$ cat src/rtl/mips_pkg.sv
// mips_pkg: shared MIPS opcode/funct constants and the fetch state type.
package mips_pkg;

    localparam logic [5:0] OP_RTYPE = 6'h00;
    localparam logic [5:0] OP_J     = 6'h02;
    localparam logic [5:0] OP_BEQ   = 6'h04;
    localparam logic [5:0] OP_ADDI  = 6'h08;
    localparam logic [5:0] OP_LW    = 6'h23;
    localparam logic [5:0] OP_SW    = 6'h2B;

    localparam logic [5:0] FN_ADD = 6'h20;
    localparam logic [5:0] FN_SUB = 6'h22;
    localparam logic [5:0] FN_AND = 6'h24;
    localparam logic [5:0] FN_OR  = 6'h25;
    localparam logic [5:0] FN_SLT = 6'h2A;

    typedef enum logic [1:0] {BOOT, RUN, ERR} t_fetch_state;

    function automatic logic [31:0] jump_target(input logic [31:0] pc4, input logic [25:0] idx);
        return {pc4[31:28], idx, 2'b00};
    endfunction

endpackage

$ cat src/rtl/mips_fetch_if.sv
// mips_fetch_if: instruction memory request/response channels.
interface mips_fetch_if;
    logic        req_valid;
    logic [31:0] req_addr;
    logic        req_ready;
    logic        rsp_valid;
    logic [31:0] rsp_data;
    modport master(output req_valid, req_addr, input req_ready, rsp_valid, rsp_data);
    modport slave(input req_valid, req_addr, output req_ready, rsp_valid, rsp_data);
endinterface

$ cat src/rtl/mips_fetch_fifo.sv
// mips_fetch_fifo: registered {pc, data} queue with synchronous flush and occupancy count.
module mips_fetch_fifo #(
    parameter int DEPTH = 2,
    parameter int W     = 64
) (
    input  logic                       clk,
    input  logic                       rst,
    input  logic                       flush,
    input  logic                       push,
    input  logic                       pop,
    input  logic [W-1:0]               wdata,
    output logic [W-1:0]               rdata,
    output logic [$clog2(DEPTH+1)-1:0] count
);
    localparam int AW = $clog2(DEPTH);
    localparam int CW = $clog2(DEPTH+1);

    logic [W-1:0]  mem [DEPTH];
    logic [AW-1:0] rp, wp;

    function automatic logic [AW-1:0] nxt(input logic [AW-1:0] p);
        return (p == AW'(DEPTH-1)) ? '0 : p + 1'b1;
    endfunction

    always_ff @(posedge clk) begin
        if (rst || flush) begin
            rp    <= '0;
            wp    <= '0;
            count <= '0;
        end else begin
            if (push) wp <= nxt(wp);
            if (pop) rp <= nxt(rp);
            count <= count + CW'(push) - CW'(pop);
        end
    end

    always_ff @(posedge clk)
        if (push && !flush) mem[wp] <= wdata;

    assign rdata = mem[rp];

endmodule

$ cat src/rtl/mips_fetch.sv
// mips_fetch: PC, credit-limited imem requests and flushable instruction queue.
// Optional MIPS_FETCH_JMP_PREDECODE_EN: self-redirect on a delivered J instruction.
module mips_fetch
    import mips_pkg::*;
#(
    parameter int          DEPTH    = 2,
    parameter logic [31:0] RESET_PC = 32'h0000_0000
) (
    input  logic              clk,
    input  logic              rst,
    mips_fetch_if.master      imem,
    output logic              inst_valid,
    input  logic              inst_ready,
    output logic [31:0]       inst_data,
    output logic [31:0]       inst_pc,
    output logic [5:0]        inst_opcode,
    output logic [5:0]        inst_funct,
    input  logic              redirect_valid,
    input  logic [31:0]       redirect_pc,
    output logic              fetch_err
);
    localparam int CW = $clog2(DEPTH+1);

    t_fetch_state  state, state_n;
    logic [31:0]   pc, target;
    logic [CW-1:0] outstanding, drop_cnt, count;
    logic [63:0]   head;
    logic          pop, jmp, redir, flush, fire, drop, push;

    assign pop = inst_valid && inst_ready;
`ifdef MIPS_FETCH_JMP_PREDECODE_EN
    assign jmp    = pop && inst_opcode == OP_J;
    assign target = redirect_valid ? redirect_pc : jump_target(inst_pc + 32'd4, inst_data[25:0]);
`else
    assign jmp    = 1'b0;
    assign target = redirect_pc;
`endif
    assign redir = redirect_valid || jmp;
    assign flush = redir || state == ERR;
    assign drop  = drop_cnt != '0;
    assign push  = imem.rsp_valid && !drop && !flush;

    // credits cover both in-flight requests and queued entries, so the queue cannot overflow
    assign imem.req_valid = state == RUN && !redir &&
                            (int'(outstanding) + int'(count) - int'(pop)) < DEPTH;
    assign imem.req_addr  = pc;
    assign fire           = imem.req_valid && imem.req_ready;

    mips_fetch_fifo #(.DEPTH(DEPTH), .W(64)) u_fifo (
        .clk   (clk),
        .rst   (rst),
        .flush (flush),
        .push  (push),
        .pop   (pop),
        .wdata ({pc - 32'(int'(outstanding) * 4), imem.rsp_data}),
        .rdata (head),
        .count (count)
    );

    assign inst_valid  = count != '0;
    assign inst_data   = inst_valid ? head[31:0] : 32'h0;
    assign inst_pc     = inst_valid ? head[63:32] : 32'h0;
    assign inst_opcode = inst_data[31:26];
    assign inst_funct  = inst_data[5:0];
    assign fetch_err   = state == ERR;

    always_comb begin
        state_n = state;
        state_n = state == BOOT ? RUN :
                  (state == RUN && redirect_valid && redirect_pc[1:0] != 2'b00) ? ERR : state;
    end

    always_ff @(posedge clk)
        state <= rst ? BOOT : state_n;

    always_ff @(posedge clk) begin
        if (rst) begin
            pc          <= RESET_PC;
            outstanding <= '0;
            drop_cnt    <= '0;
        end else begin
            pc          <= redir ? target : fire ? pc + 32'd4 : pc;
            outstanding <= outstanding + CW'(fire) - CW'(imem.rsp_valid);
            drop_cnt    <= redir ? outstanding - CW'(imem.rsp_valid) : drop_cnt - CW'(imem.rsp_valid && drop);
        end
    end

endmodule

$ cat src/flat_wrapper.sv
// flat-port wrapper written by rule: the top's interface ports become plain ports
module mips_fetch_flat import mips_pkg::*;
#(
    parameter int          DEPTH    = 2,
    parameter logic [31:0] RESET_PC = 32'h0000_0000
)
  (clk, rst, inst_valid, inst_ready, inst_data, inst_pc, inst_opcode, inst_funct, redirect_valid, redirect_pc, fetch_err, imem_req_valid, imem_req_addr, imem_req_ready, imem_rsp_valid, imem_rsp_data);
  mips_fetch_if imem_i ();
  input  logic clk;
  input  logic rst;
  output logic inst_valid;
  input  logic inst_ready;
  output logic [31:0] inst_data;
  output logic [31:0] inst_pc;
  output logic [5:0] inst_opcode;
  output logic [5:0] inst_funct;
  input  logic redirect_valid;
  input  logic [31:0] redirect_pc;
  output logic fetch_err;
  output wire logic [$bits(imem_i.req_valid)-1:0] imem_req_valid;
  output wire logic [$bits(imem_i.req_addr)-1:0] imem_req_addr;
  input wire logic [$bits(imem_i.req_ready)-1:0] imem_req_ready;
  input wire logic [$bits(imem_i.rsp_valid)-1:0] imem_rsp_valid;
  input wire logic [$bits(imem_i.rsp_data)-1:0] imem_rsp_data;
  assign imem_req_valid = imem_i.req_valid;
  assign imem_req_addr = imem_i.req_addr;
  assign imem_i.req_ready = imem_req_ready;
  assign imem_i.rsp_valid = imem_rsp_valid;
  assign imem_i.rsp_data = imem_rsp_data;
  mips_fetch #(.DEPTH(DEPTH), .RESET_PC(RESET_PC)) u_core (.clk(clk), .rst(rst), .imem(imem_i), .inst_valid(inst_valid), .inst_ready(inst_ready), .inst_data(inst_data), .inst_pc(inst_pc), .inst_opcode(inst_opcode), .inst_funct(inst_funct), .redirect_valid(redirect_valid), .redirect_pc(redirect_pc), .fetch_err(fetch_err));
endmodule
$ cat config.mk
export PLATFORM = asap7
export DESIGN_NAME = mips_fetch_flat
export DESIGN_NICKNAME = d
export VERILOG_FILES = /design/src/rtl/mips_pkg.sv /design/src/rtl/mips_fetch_if.sv /design/src/rtl/mips_fetch_fifo.sv /design/src/rtl/mips_fetch.sv /design/src/flat_wrapper.sv
export SDC_FILE = /design/constraint.sdc
export NUM_CORES = 1
export LEC_CHECK = 0
export BUFFER_PORTS_ARGS = -buffer_cell BUFx2_ASAP7_75t_R
export CORE_MARGIN = 1
export CORE_UTILIZATION = 59
export CORNER = WC
export CTS_BUF_LIST = BUFx8_ASAP7_75t_R
export CTS_CLUSTER_SIZE = 12
export DETAILED_ROUTE_END_ITERATION = 16
export PLACE_DENSITY_LB_ADDON = 0.05
export RECOVER_POWER = 100
export SKIP_CTS_REPAIR_TIMING = 1
export SLEW_MARGIN = 20
export SYNTH_ARGS = -nofsm -noshare
export SYNTH_HDL_FRONTEND = slang
export SYNTH_SLANG_ARGS = --single-unit
$ cat constraint.sdc
# times in ps, capacitances in fF
create_clock -name clk -period 690 [get_ports clk]
set_input_delay 34.5 -clock clk [delete_from_list [all_inputs] [get_ports clk]]
set_output_delay 34.5 -clock clk [all_outputs]
set_load 0.5 [all_outputs]
; ---- Word-level counts from Yosys, hierarchy flattened
; Memories as Yosys holds them, arrays and structs flattened. A register that Yosys moved wholly into a read port is not among the register bits.
; Cells that the tools add are included.
[classes]
n_reduce_logical = 22
muxes = 13
magnitude_cmp = 1
addsub = 12
n_eq_ne = 2
[op_table]
columns = op, n
row1 = $mux W32, 4
row2 = $add A32 B3 Y32 const B, 1
row3 = $lt A32 B3 Y1 const B, 1
row4 = $sub A32 B2 Y32, 1
row5 = $sub A32 B4 Y32, 1
row6 = $logic_and A1 B1 Y1, 10
row7 = $reduce_bool A2 Y1, 5
row8 = $mux W1, 8
row9 = $sub A2 B1 Y2, 4
row10 = $add A2 B1 Y2, 2
row11 = $add A2 B2 Y3, 1
row12 = $logic_not A1 Y1, 3
row13 = $add A1 B1 Y1 const B, 2
row14 = $eq A2 B1 Y1 const B, 1
row15 = $eq A2 B2 Y1 const B, 1
row16 = $logic_not A2 Y1, 1
row17 = $logic_or A1 B1 Y1, 2
row18 = $mux W2, 1
row19 = $reduce_or A2 Y1, 1
[totals]
ff_bits = 42
ram_bits = 128
input_bits = 70
n_memories = 1
word_cells = 59
output_inout_bits = 111
[memory_table]
columns = memory, depth, width, rd, rd_clocked_by_memory_dff, write_ports, line
row1 = u_core.u_fifo.mem, 2, 64, 1, 1, 1, mips_fetch_fifo.sv:18  ; logic [W-1:0] mem [DEPTH];

; ---- Depth between registers and ports, before layout
; Gate-level depths: netlist of run 1.
[logic_depth]
word_depth = 8
depth_mapped = 10
mapped_depth_nobuf = 8

; ---- Modules after synthesis
; A second synthesis of run 1 with hierarchy kept.
[unflattened]
hier_cells = 1145
hier_area_um2 = 147.316
[by_module_without_submodules]
columns = module, cells_per_inst, area_each_um2, seq_area_each_um2, instances
row1 = mips_fetch_fifo, 645, 91.737, 38.783, 1
row2 = mips_fetch, 500, 55.579, 11.081, 1

; ---- Least setup slack after synthesis of run 1
; Ideal clock, no wire load.
[synth_timing]
path_type = reg2reg
from = register u_core.pc[5], in the netlist u_core.imem.req_addr[5]
to = register u_core.pc[28], in the netlist u_core.imem.req_addr[28]
stages_incl_launch_ff = 10
setup_ps = 27.3
synth_period_minus_slack_ps = 563.2
required_ps = 662.7
path_buffers = 3
arrival_time_ps = 535.8
path_slack_ps = 126.8
cell_sequence = DFFHQNx1 > OR5x1 > OR5x1 > BUFx3 > OR4x1 > BUFx3 > OR3x1 > NAND2x1 > AO32x1 > BUFx3
[synth_between]
elab_chain_cells = 3
[synth_lines]
columns = element, line
row1 = from (decl), mips_fetch.sv:25  ; logic [31:0] pc, target;
row2 = from (signal assigned), mips_fetch.sv:82  ; pc <= redir ? target : fire ? pc + 32'd4 : pc;
row3 = $add A32 B3 Y32, mips_fetch.sv:82
row4 = $mux W32 (2 in series), mips_fetch.sv:82
; No other way between the ends. The select of a mux whose other input is x is not followed.
; A chain may end at the register's enable or synchronous reset.

; ---- Worst setup path in the final report of run 1
[layout_timing]
from = register u_core.state[1]
to = memory u_core.u_fifo.mem[1][8]
[layout_between]
elab_chain_cells = 7
[layout_lines]
columns = element, line
row1 = from (decl), mips_fetch.sv:24  ; t_fetch_state state, state_n;
row2 = from (signal assigned), mips_fetch.sv:74  ; state <= rst ? BOOT : state_n;
row3 = $eq A2 B2 Y1 (*), mips_fetch.sv:39  ; assign flush = redir || state == ERR;
row4 = $logic_or A1 B1 Y1 (*), mips_fetch.sv:39
row5 = $logic_not A1 Y1 (*), "mips_fetch_fifo.sv:38, mips_fetch.sv:41"
row6 = $logic_and A1 B1 Y1, mips_fetch.sv:41  ; assign push = imem.rsp_valid && !drop && !flush;
row7 = $logic_and A1 B1 Y1 (*), mips_fetch_fifo.sv:38  ; if (push && !flush) mem[wp] <= wdata;
row8 = $mux W1 (*), mips_fetch_fifo.sv:38
row9 = $mux W1 (not written as such) (*), mips_fetch_fifo.sv:38
row10 = to (decl), mips_fetch_fifo.sv:18
; Mark *: on every way between the ends. The rest lies on a longest branch, timed or not.

==> results of run 1 <==
-- stage by stage --
step | area (sq um) | util | hold WS [ps] | setup WS [ps] | power [uW]
floorplan | 135 | - | 44.1 | 127 | 467
global placement | 140 | 0.627 | 73.0 | 114 | 483
detailed placement | 140 | 0.627 | 72.9 | 108 | 484
CTS | 145 | 0.650 | -30.7 | 108 | 645
global route | 150 | 0.671 | -0.403 | 44.2 | 667
finish | 150 | 0.671 | 1.85 | 68.9 | 648
-- worst paths after layout --
kind / from / end / cells after the start
setup / recovery: u_core.state[1] / u_core.u_fifo.mem[1][8] / 7
setup reg to reg: u_core.state[1] / u_core.u_fifo.mem[1][8] / 7
hold / removal: redirect_pc[14] / u_core.imem.req_addr[14] / 4
hold reg to reg: u_core.state[1] / u_core.state[0] / 1
-- critical path, stage by stage (launching register included) --
cell      delay [ps]
DFFHQNx1          87
INVx1             30
AND2x2            39
OR4x1            115
NOR2x1            27
BUFx2            178
AND2x2            79
AO21x1            26
-- power by group through the flow --
| stage | logic (uW) | registers [uW] | clock network (uW) |
|---|---|---|---|
| after global placement | 140 | 344 | 0 |
| after detailed placement | 141 | 344 | 0 |
| after global routing | 155 | 338 | 174 |
| after CTS | 141 | 336 | 168 |
| final | 146 | 335 | 166 |
| after floorplan | 128 | 339 | 0 |
-- registers in the layout (all words and copies together), names as in the netlist, named ones only --
register / count
u_core.u_fifo.count: 2
u_core.drop_cnt: 2
u_core.state: 2
u_core.outstanding: 2
u_core.imem.req_addr: 32
u_core.u_fifo.wp: 1
u_core.u_fifo.mem: 128
u_core.u_fifo.rp: 1
-- routing by layer --
metal,routed length [um],up-vias,track usage,share of wire
M1,-,3898,-,-
M2,1080,5110,0.254,0.42
M3,1220,508,0.196,0.47
M4,215,98,0.0278,0.083
M5,73,0,0.0285,0.028
M6,0,0,0,0
M7,0,-,0,0
-- cells in the final DEF (no fill, tap or decap), types with 2 or more instances in the layout --
cell type / Yosys / routed
DFFHQNx1: 171 / 170
AND3x1: 21 / 21
OR5x1: 9 / 9
AND2x2: 79 / 79
NOR2x1: 78 / 78
AO21x1: 136 / 136
CKINVDCx5p33: 0 / 4
AND4x1: 15 / 15
XNOR2x2: 36 / 36
INVx1: 115 / 116
AOI22x1: 2 / 2
INVx6: 0 / 3
OR4x1: 14 / 14
NAND2x1: 88 / 88
BUFx8: 0 / 17
AOI211x1: 2 / 2
AO32x1: 13 / 13
OA21x2: 32 / 32
INVx2: 0 / 2
AO22x1: 6 / 6
OR2x2: 9 / 9
BUFx3: 3 / 4
AND5x1: 6 / 6
NOR3x1: 2 / 2
OA211x2: 78 / 78
BUFx2: 173 / 263
OR3x1: 16 / 16
AOI21x1: 22 / 22
INVx4: 0 / 3
OAI21x1: 3 / 3
-- cell type report --
| cell class | count | area [sq um] | area share |
|---|---|---|---|
| Clock buffer | 17 | 2.97 | 0.0198 |
| Multi-Input combinational cell | 671 | 67.0 | 0.446 |
| Clock inverter | 15 | 2.23 | 0.0149 |
| Sequential cell | 171 | 49.9 | 0.332 |
| Tap cell | 110 | 3.21 | 0.0214 |
| Timing Repair Buffer | 269 | 19.8 | 0.132 |
| Inverter | 115 | 5.03 | 0.0335 |
-- cells by family after synthesis --
group,after synthesis,share of synthesized area
adders and majority gates,1,0.00151
buffers and inverters,292,0.134
xor gates and xnor gates,37,0.0440
DFF,171,0.369
AOI/OAI and AO/OA,296,0.225
and+or+nand+nor,337,0.226
==> flow_summary.toml, run 1 <==
[outcome]
status = "finished with violations"
violations = "slew limit"

[pwr]
p_clk_frac = 0.256
p_switching_uw = 181
power_density_mw_per_mm2 = 4310
sw_frac_of_total = 0.279
p_int_uw = 465
p_seq_frac = 0.518
leakage_uw = 1.98
vdd_drop_max_v = 0.00163
combPwrFrac = 0.226

[floorplanning]
start_util = 0.603
fp.dieH_um = 17.1
die_w_um = 17.1
fp.coreArea_sq_um = 224
placementRows = 55
design.die.area_sq_um = 293
pin_count = 181

[routing]
drtAntennaViolNets = 0
wl_per_cell_um = 1.89
wl_um = 2590
drc = 0
dr.first_iter.drc_count = 294
drtPass1Iterations = 4
vias = 9614
via_per_inst = 7.03

[sta]
fin_crit_ps = 621
fin_skew_ps = 8.44
rsz0062_at_grt = "no"
hold_viol = 0
finalSetupTns_ps = 0
worstMarginPinSlew_ps = 370
finalSetupViolations = 0
max_freq_ghz = 1.61
period_share = 0.900
worst_slew_margin_rel = -0.156
drv_slew = 66

[clock_tree]
clock_latency_ps = 93
h-tree-depth = 4
cts_buffers = 17
clk_path_buf_depth = 2
cts_root_buf = "BUFx8"
cts_tree = "built"
clk_pin_slew_worst_paths_ps = 30
cts_sinks = 171

[job]
cap_violations = 0

[hold_path]
hp-class = "in -> reg"

[grt]
grt_pass1_wl_um = 4080
grt.total_usage = 0.103
grt_overflow = 0
grt_pass1_vias = 8442
grt_max_degree = 68

[yosys]
ys_top_cells_by_area = "DFFHQNx1 (37%), BUFx2 (9.3%), AO21x1 (8.8%)"
ys_top_cells_by_count = "BUFx2 (173), DFFHQNx1 (171), AO21x1 (136)"
syn_area_sq_um = 135
ys.flop_type = "DFFHQNx1"
synth_most_common_cell = "BUFx2"
synth_cell_types = 30
yosys_register_bits = 171
syn_inst = 1134
yosysWarnings = 1
synth_top_area_share = 0.369
ys_seq_area_frac = 0.369
syn_nets = 1205
syn_area_per_cell_sq_um = 0.119
synthArstFlopShare = 0
synth_top_area_cell = "DFFHQNx1"

[placement]
place_congestion = 0.537
dp_cells = 1269
numPortBuffers = 180
hpwl_um = 1760

[critical_path]
critPathMaxFanout = 65
required_ps = 761
r2r_slack_ps = 69
start_kind = "flip-flop"
criticalPathCategory = "reg -> reg"
end_kind = "flip-flop"
arrival_ps = 692

[layout]
synthToLayoutAreaGrowth_pct = 11.3
fin_nets = 1316
antenna_cells = 0
fillers = 1323
final_cells = 1368
drive_above_1_share = 0.427
Power figures use the tool's default switching activity.
==> run 2: changes to the inputs <==
--- a/config.mk
+++ b/config.mk
@@ -5,6 +5,7 @@
 export SDC_FILE = /design/constraint.sdc
 export NUM_CORES = 1
 export LEC_CHECK = 0
+export ABC_AREA = 1
 export BUFFER_PORTS_ARGS = -buffer_cell BUFx2_ASAP7_75t_R
 export CORE_MARGIN = 1
 export CORE_UTILIZATION = 59
==> run 2 against run 1 <==
The flow still finishes with violations (slew limit); clock skew shrank 0.14 ps; register-to-register slack gained 32 ps; clock power grew 10%; non-clock buffer count is 23 higher; via count grew 9.4%; combinational power increased by 29%; sequential power increased by 6.0%; synthesized area increased by 11%; sequential share of layout area fell by 3.6 points; largest cell class unchanged.
==> flow_summary.toml, run 2 <==
[layout]
antenna_cells = 0
fillers = 1402
fin_nets = 1478
synthToLayoutAreaGrowth_pct = 12.5
drive_above_1_share = 0.366
final_common_cell = "BUFx2"
largest_reg_flops = 128
multiInputGateArea_sq_um = 81.2
layout_common_cells = "BUFx2 (287), DFFHQNx1 (170), NAND2x1 (148)"
layout.area.seq_sq_um = 49.9
final_util = 0.678
largest-register = "u_core.u_fifo.mem"

[clock_tree]
h-tree-depth = 4
clock_latency_ps = 94
cts_tree = "built"
cts_root_buf = "BUFx8"
clk_pin_slew_worst_paths_ps = 32
clk_path_buf_depth = 2
cts_sinks = 171
cts_buffers = 17

[sta]
hold_viol = 0
rsz0062_at_grt = "no"
fin_skew_ps = 8.30
finalSetupViolations = 0
fin_crit_ps = 589
worstMarginPinSlew_ps = 356
period_share = 0.853
drv_slew = 108
finalSetupTns_ps = 0
max_freq_ghz = 1.70
worst_slew_margin_rel = -0.113

[grt]
grt_pass1_vias = 9324
grt.total_usage = 0.105
grt_max_degree = 61
grt_pass1_wl_um = 4500
grt_overflow = 0

[yosys]
synthArstFlopShare = 0
yosys_register_bits = 171
ys.flop_type = "DFFHQNx1"
ys_seq_area_frac = 0.333
ys_top_cells_by_count = "DFFHQNx1 (171), BUFx2 (149), NAND2x1 (148)"
syn_inst = 1261
ys_top_cells_by_area = "DFFHQNx1 (33%), NAND2x1 (8.6%), BUFx2 (7.2%)"
synth_top_area_share = 0.333
yosysWarnings = 1
syn_area_per_cell_sq_um = 0.119
synth_cell_types = 37
synth_top_area_cell = "DFFHQNx1"
syn_nets = 1332
syn_area_sq_um = 150
synth_most_common_cell = "DFFHQNx1"

[outcome]
status = "finished with violations"
violations = "slew limit"

[floorplanning]
pin_count = 181
fp.coreArea_sq_um = 249
design.die.area_sq_um = 322
fp.dieH_um = 17.9
placementRows = 58
start_util = 0.603
die_w_um = 17.9

[critical_path]
arrival_ps = 660
criticalPathCategory = "reg -> reg"
slowest_stage = "DFFHQNx1"
r2r_slack_ps = 101
critPathMaxFanout = 16
crit_chain = "INVx1 > NAND2x1 > AND3x2 > NAND3x1 > NOR2x2 > BUFx2 > OAI21x1 > AOI21x1"
required_ps = 761
start_kind = "flip-flop"
end_kind = "flip-flop"
slowest_delay_ps = 133

[routing]
wl_per_cell_um = 1.88
dr.first_iter.drc_count = 233
drtAntennaViolNets = 0
drc = 0
vias = 10500
wl_um = 2890
wl_m2_um = 1180
wl_m3_um = 1390
via_per_inst = 6.85
dr_wl_m4_um = 242
drtPass1Iterations = 4

[pwr]
leakage_uw = 2.08
vdd_drop_max_v = 0.00209
power_density_mw_per_mm2 = 4320

[hold_path]
hp-class = "in -> reg"

[job]
cap_violations = 0

[placement]
place_congestion = 0.556
numPortBuffers = 180
hpwl_um = 2070
[run 2: changes by cell type after synthesis, sizes merged, moves of 29 or more]
cell and delta:
XOR2 +30, NOR2 +29, OAI21 +41, XNOR2 -35
AND3 +34, NAND2 +64, AOI21 +52
[run 2: kinds of logic after synthesis]
logic type / count (synthesis) / synth area share
compound gates: 320 / 0.227
xor+xnor: 32 / 0.0342
fa+ha+maj: 1 / 0.00136
buf+inv: 296 / 0.124
flops: 171 / 0.333
simple gates: 441 / 0.280
[run 2: cell type report]
class	count	share of cell area
Clock buffer	18	0.0187
Clock inverter	14	0.0196
Inverter	131	0.0346
Multi-Input combinational cell	794	0.482
Sequential cell	171	0.296
Tap cell	116	0.0201
Timing Repair Buffer	292	0.130
[run 2: critical path: cells and delay by family (launching register included)]
kind	cells	cell delay, ps
AOI/OAI and AO/OA	2	61
buffers and inverters	2	158
DFF	1	133
and+or+nand+nor	4	202
[run 2: layer usage]
layer  vias up  global-route usage  share of wire
M3         493               0.210           0.48
M2        5611               0.252           0.41
M4          99              0.0274          0.084
M5           0              0.0255          0.028
M1        4311                   -              -
M6           0                   0              0
M7           -                   0              0
[run 2: report_power, final]
part	switching [uW]	leakage, uW	total (uW)	internal [uW]
clock network	100	0.0914	183	82.8
registers	33.3	0.488	355	321
logic	90.4	1.50	189	97.5
total	224	2.08	728	501
[run 2: worst paths after layout]
kind	start	depth (start not counted)	endpoint
min reg2reg	u_core.u_fifo.mem[1][50]	1	u_core.u_fifo.mem[1][50]
min	redirect_pc[9]	5	u_core.imem.req_addr[9]
max	u_core.outstanding[1]	8	u_core.imem.req_addr[24]
max reg2reg	u_core.outstanding[1]	8	u_core.imem.req_addr[24]
[run 2: metrics by stage]
| stage | hold WS [ps] | setup slack [ps] | total power, uW | instances | cell area [sq um] |
|---|---|---|---|---|---|
| 3_5_place_dp | 73.5 | 138 | 546 | 1405 | 155 |
| 5_1_grt | -1.42 | 75.0 | 750 | 1536 | 169 |
| 3_3_place_gp | 73.6 | 147 | 544 | 1405 | 155 |
| 6_report | 2.46 | 101 | 728 | 1536 | 169 |
| 4_1_cts | -31.5 | 131 | 722 | 1437 | 161 |
| 2_1_floorplan | 44.1 | 209 | 525 | 1261 | 150 |
==> run 3: changes to the inputs <==
--- a/config.mk
+++ b/config.mk
@@ -8,13 +8,15 @@
 export ABC_AREA = 1
 export BUFFER_PORTS_ARGS = -buffer_cell BUFx2_ASAP7_75t_R
 export CORE_MARGIN = 1
-export CORE_UTILIZATION = 59
+export CORE_UTILIZATION = 64
 export CORNER = WC
 export CTS_BUF_LIST = BUFx8_ASAP7_75t_R
 export CTS_CLUSTER_SIZE = 12
 export DETAILED_ROUTE_END_ITERATION = 16
+export GPL_TIMING_DRIVEN = 0
 export PLACE_DENSITY_LB_ADDON = 0.05
 export RECOVER_POWER = 100
+export REMOVE_ABC_BUFFERS = 1
 export SKIP_CTS_REPAIR_TIMING = 1
 export SLEW_MARGIN = 20
 export SYNTH_ARGS = -nofsm -noshare
==> constraint.sdc (replaced) <==
# times in ps, capacitances in fF
create_clock -name clk -period 720 [get_ports clk]
set_input_delay 36 -clock clk [delete_from_list [all_inputs] [get_ports clk]]
set_output_delay 36 -clock clk [all_outputs]
set_load 0.5 [all_outputs]
==> run 3 against run 2 <==
The run now ends clean; critical path type unchanged; setup slack lost 43 ps; critical endpoint is now u_core.u_fifo.mem[1][35]; via count shrank 0.27%; worst hold slack gained 1.3 ps; die area shrank 7.0%; critical path depth grew 6.
==> flow_summary.toml, run 3 (same netlist as run 2, synthesis figures left out) <==
[outcome]
status = "completed"

[pwr]
vdd_drop_max_v = 0.00164
totalPowerFinal_uw = 684
power_density_mw_per_mm2 = 4050
leakage_uw = 2.17

[clock_tree]
cts_buffers = 17
h-tree-depth = 4
clk_path_buf_depth = 2
cts_tree = "built"
cts_sinks = 171
cts_root_buf = "BUFx8"
clk_pin_slew_worst_paths_ps = 29
clock_latency_ps = 93

[grt]
grt_max_degree = 41
grt_pass1_vias = 9359
grt.total_usage = 0.111
grt_pass1_wl_um = 4430
grt_overflow = 0

[floorplanning]
placementRows = 56
die_w_um = 17.3
pin_count = 181
fp.coreArea_sq_um = 230
fp.dieH_um = 17.3
start_util = 0.651
design.die.area_sq_um = 299

[routing]
drc = 0
wl_m2_um = 1150
dr.first_iter.drc_count = 172
via_per_inst = 6.86
dr_wl_m4_um = 226
vias = 10500
wl_um = 2800
top_layer_used = "M5"
wl_m3_um = 1350
drtPass1Iterations = 3
wl_per_cell_um = 1.83
drtAntennaViolNets = 0

[layout]
final_cells = 1529
fin_nets = 1476
drive_above_1_share = 0.364
final_common_cell = "BUFx2"
largest-register = "u_core.u_fifo.mem"
synthToLayoutAreaGrowth_pct = 12.8
layout_common_cells = "BUFx2 (268), DFFHQNx1 (171), NAND2x1 (148)"
largest_reg_flops = 128
antenna_cells = 0

[sta]
period_share = 0.920
fin_crit_ps = 662
whs_ps = 3.80
hold_viol = 0
max_freq_ghz = 1.51
drv_slew = 0
setup_slack_ps = 57.7
fin_skew_ps = 7.71
worst_slew_margin_rel = 0.0237
rsz0062_at_grt = "no"
worstMarginPinSlew_ps = 312
finalSetupViolations = 0

[hold_path]
hp-class = "in -> reg"
worstHoldStart = "imem_rsp_data[15]"

[placement]
pre_cts_slack_ps = 21.4
numPortBuffers = 180
hpwl_um = 2130
place_congestion = 0.563
dp_cells = 1420

[critical_path]
start_kind = "flip-flop"
critical_path.startpoint = "u_core.state[1]"
end_kind = "flip-flop"
required_ps = 791
r2r_start = "u_core.state[1]"
arrival_ps = 734
criticalPathCategory = "reg -> reg"
critPathMaxFanout = 24

[job]
cap_violations = 0
[run 3: changes by cell type in the layout (fill, tap and decap cells not counted), sizes merged]
cell / before / now
INV: 137 / 141
BUF: 310 / 307
CKINVDC: 8 / 4
[run 3: per-layer routing]
layer	vias up	global-route usage
M7	-	0
M6	0	0
M5	0	0.0230
M4	85	0.0322
M3	493	0.222
M2	5602	0.265
M1	4306	-
[run 3: final cells by class]
class,count,area (sq um)
Clock buffer,17,2.97
Timing Repair Buffer,290,23.7
Tap cell,112,3.27
Multi-Input combinational cell,794,81.1
Sequential cell,171,49.9
Fill cell,1308,61.2
Inverter,131,5.86
Clock inverter,14,2.25
[run 3: power breakdown]
part / internal [uW] / total, uW / switching [uW]
clock: 72.2 / 159 / 87.0
sequential: 308 / 341 / 32.0
combinational: 96.0 / 184 / 86.6
total: 476 / 684 / 206
[run 3: per-stage QoR]
step | utilization | setup TNS [ps] | instance area, sq um
final | 0.734 | 0 | 169
after global routing | 0.734 | 0 | 169
after CTS | 0.717 | 0 | 165
after detailed placement | 0.694 | 0 | 160
after global placement | 0.667 | -81166 | 154
after floorplan | - | -34757 | 137
[run 3: worst max-delay path, stage by stage (launching register included)]
cell      delay (ps)
DFFHQNx1          77
INVx1             23
AND2x2            42
NOR2x1            21
AND3x1            70
BUFx4f            50
BUFx6f            32
BUFx4f            35
AND2x2            63
BUFx6f            48
INVx3             32
BUFx12f           42
BUFx12f           37
NOR2x1            19
AO21x1            28
[run 3: worst paths after layout]
kind                                    to  slack, ps  depth (start not counted)
hold / removal    u_core.u_fifo.mem[0][15]          4                          3
setup reg to reg  u_core.u_fifo.mem[1][35]         58                         14
setup / recovery  u_core.u_fifo.mem[1][35]         58                         14
hold reg to reg   u_core.u_fifo.mem[1][47]         77                          1
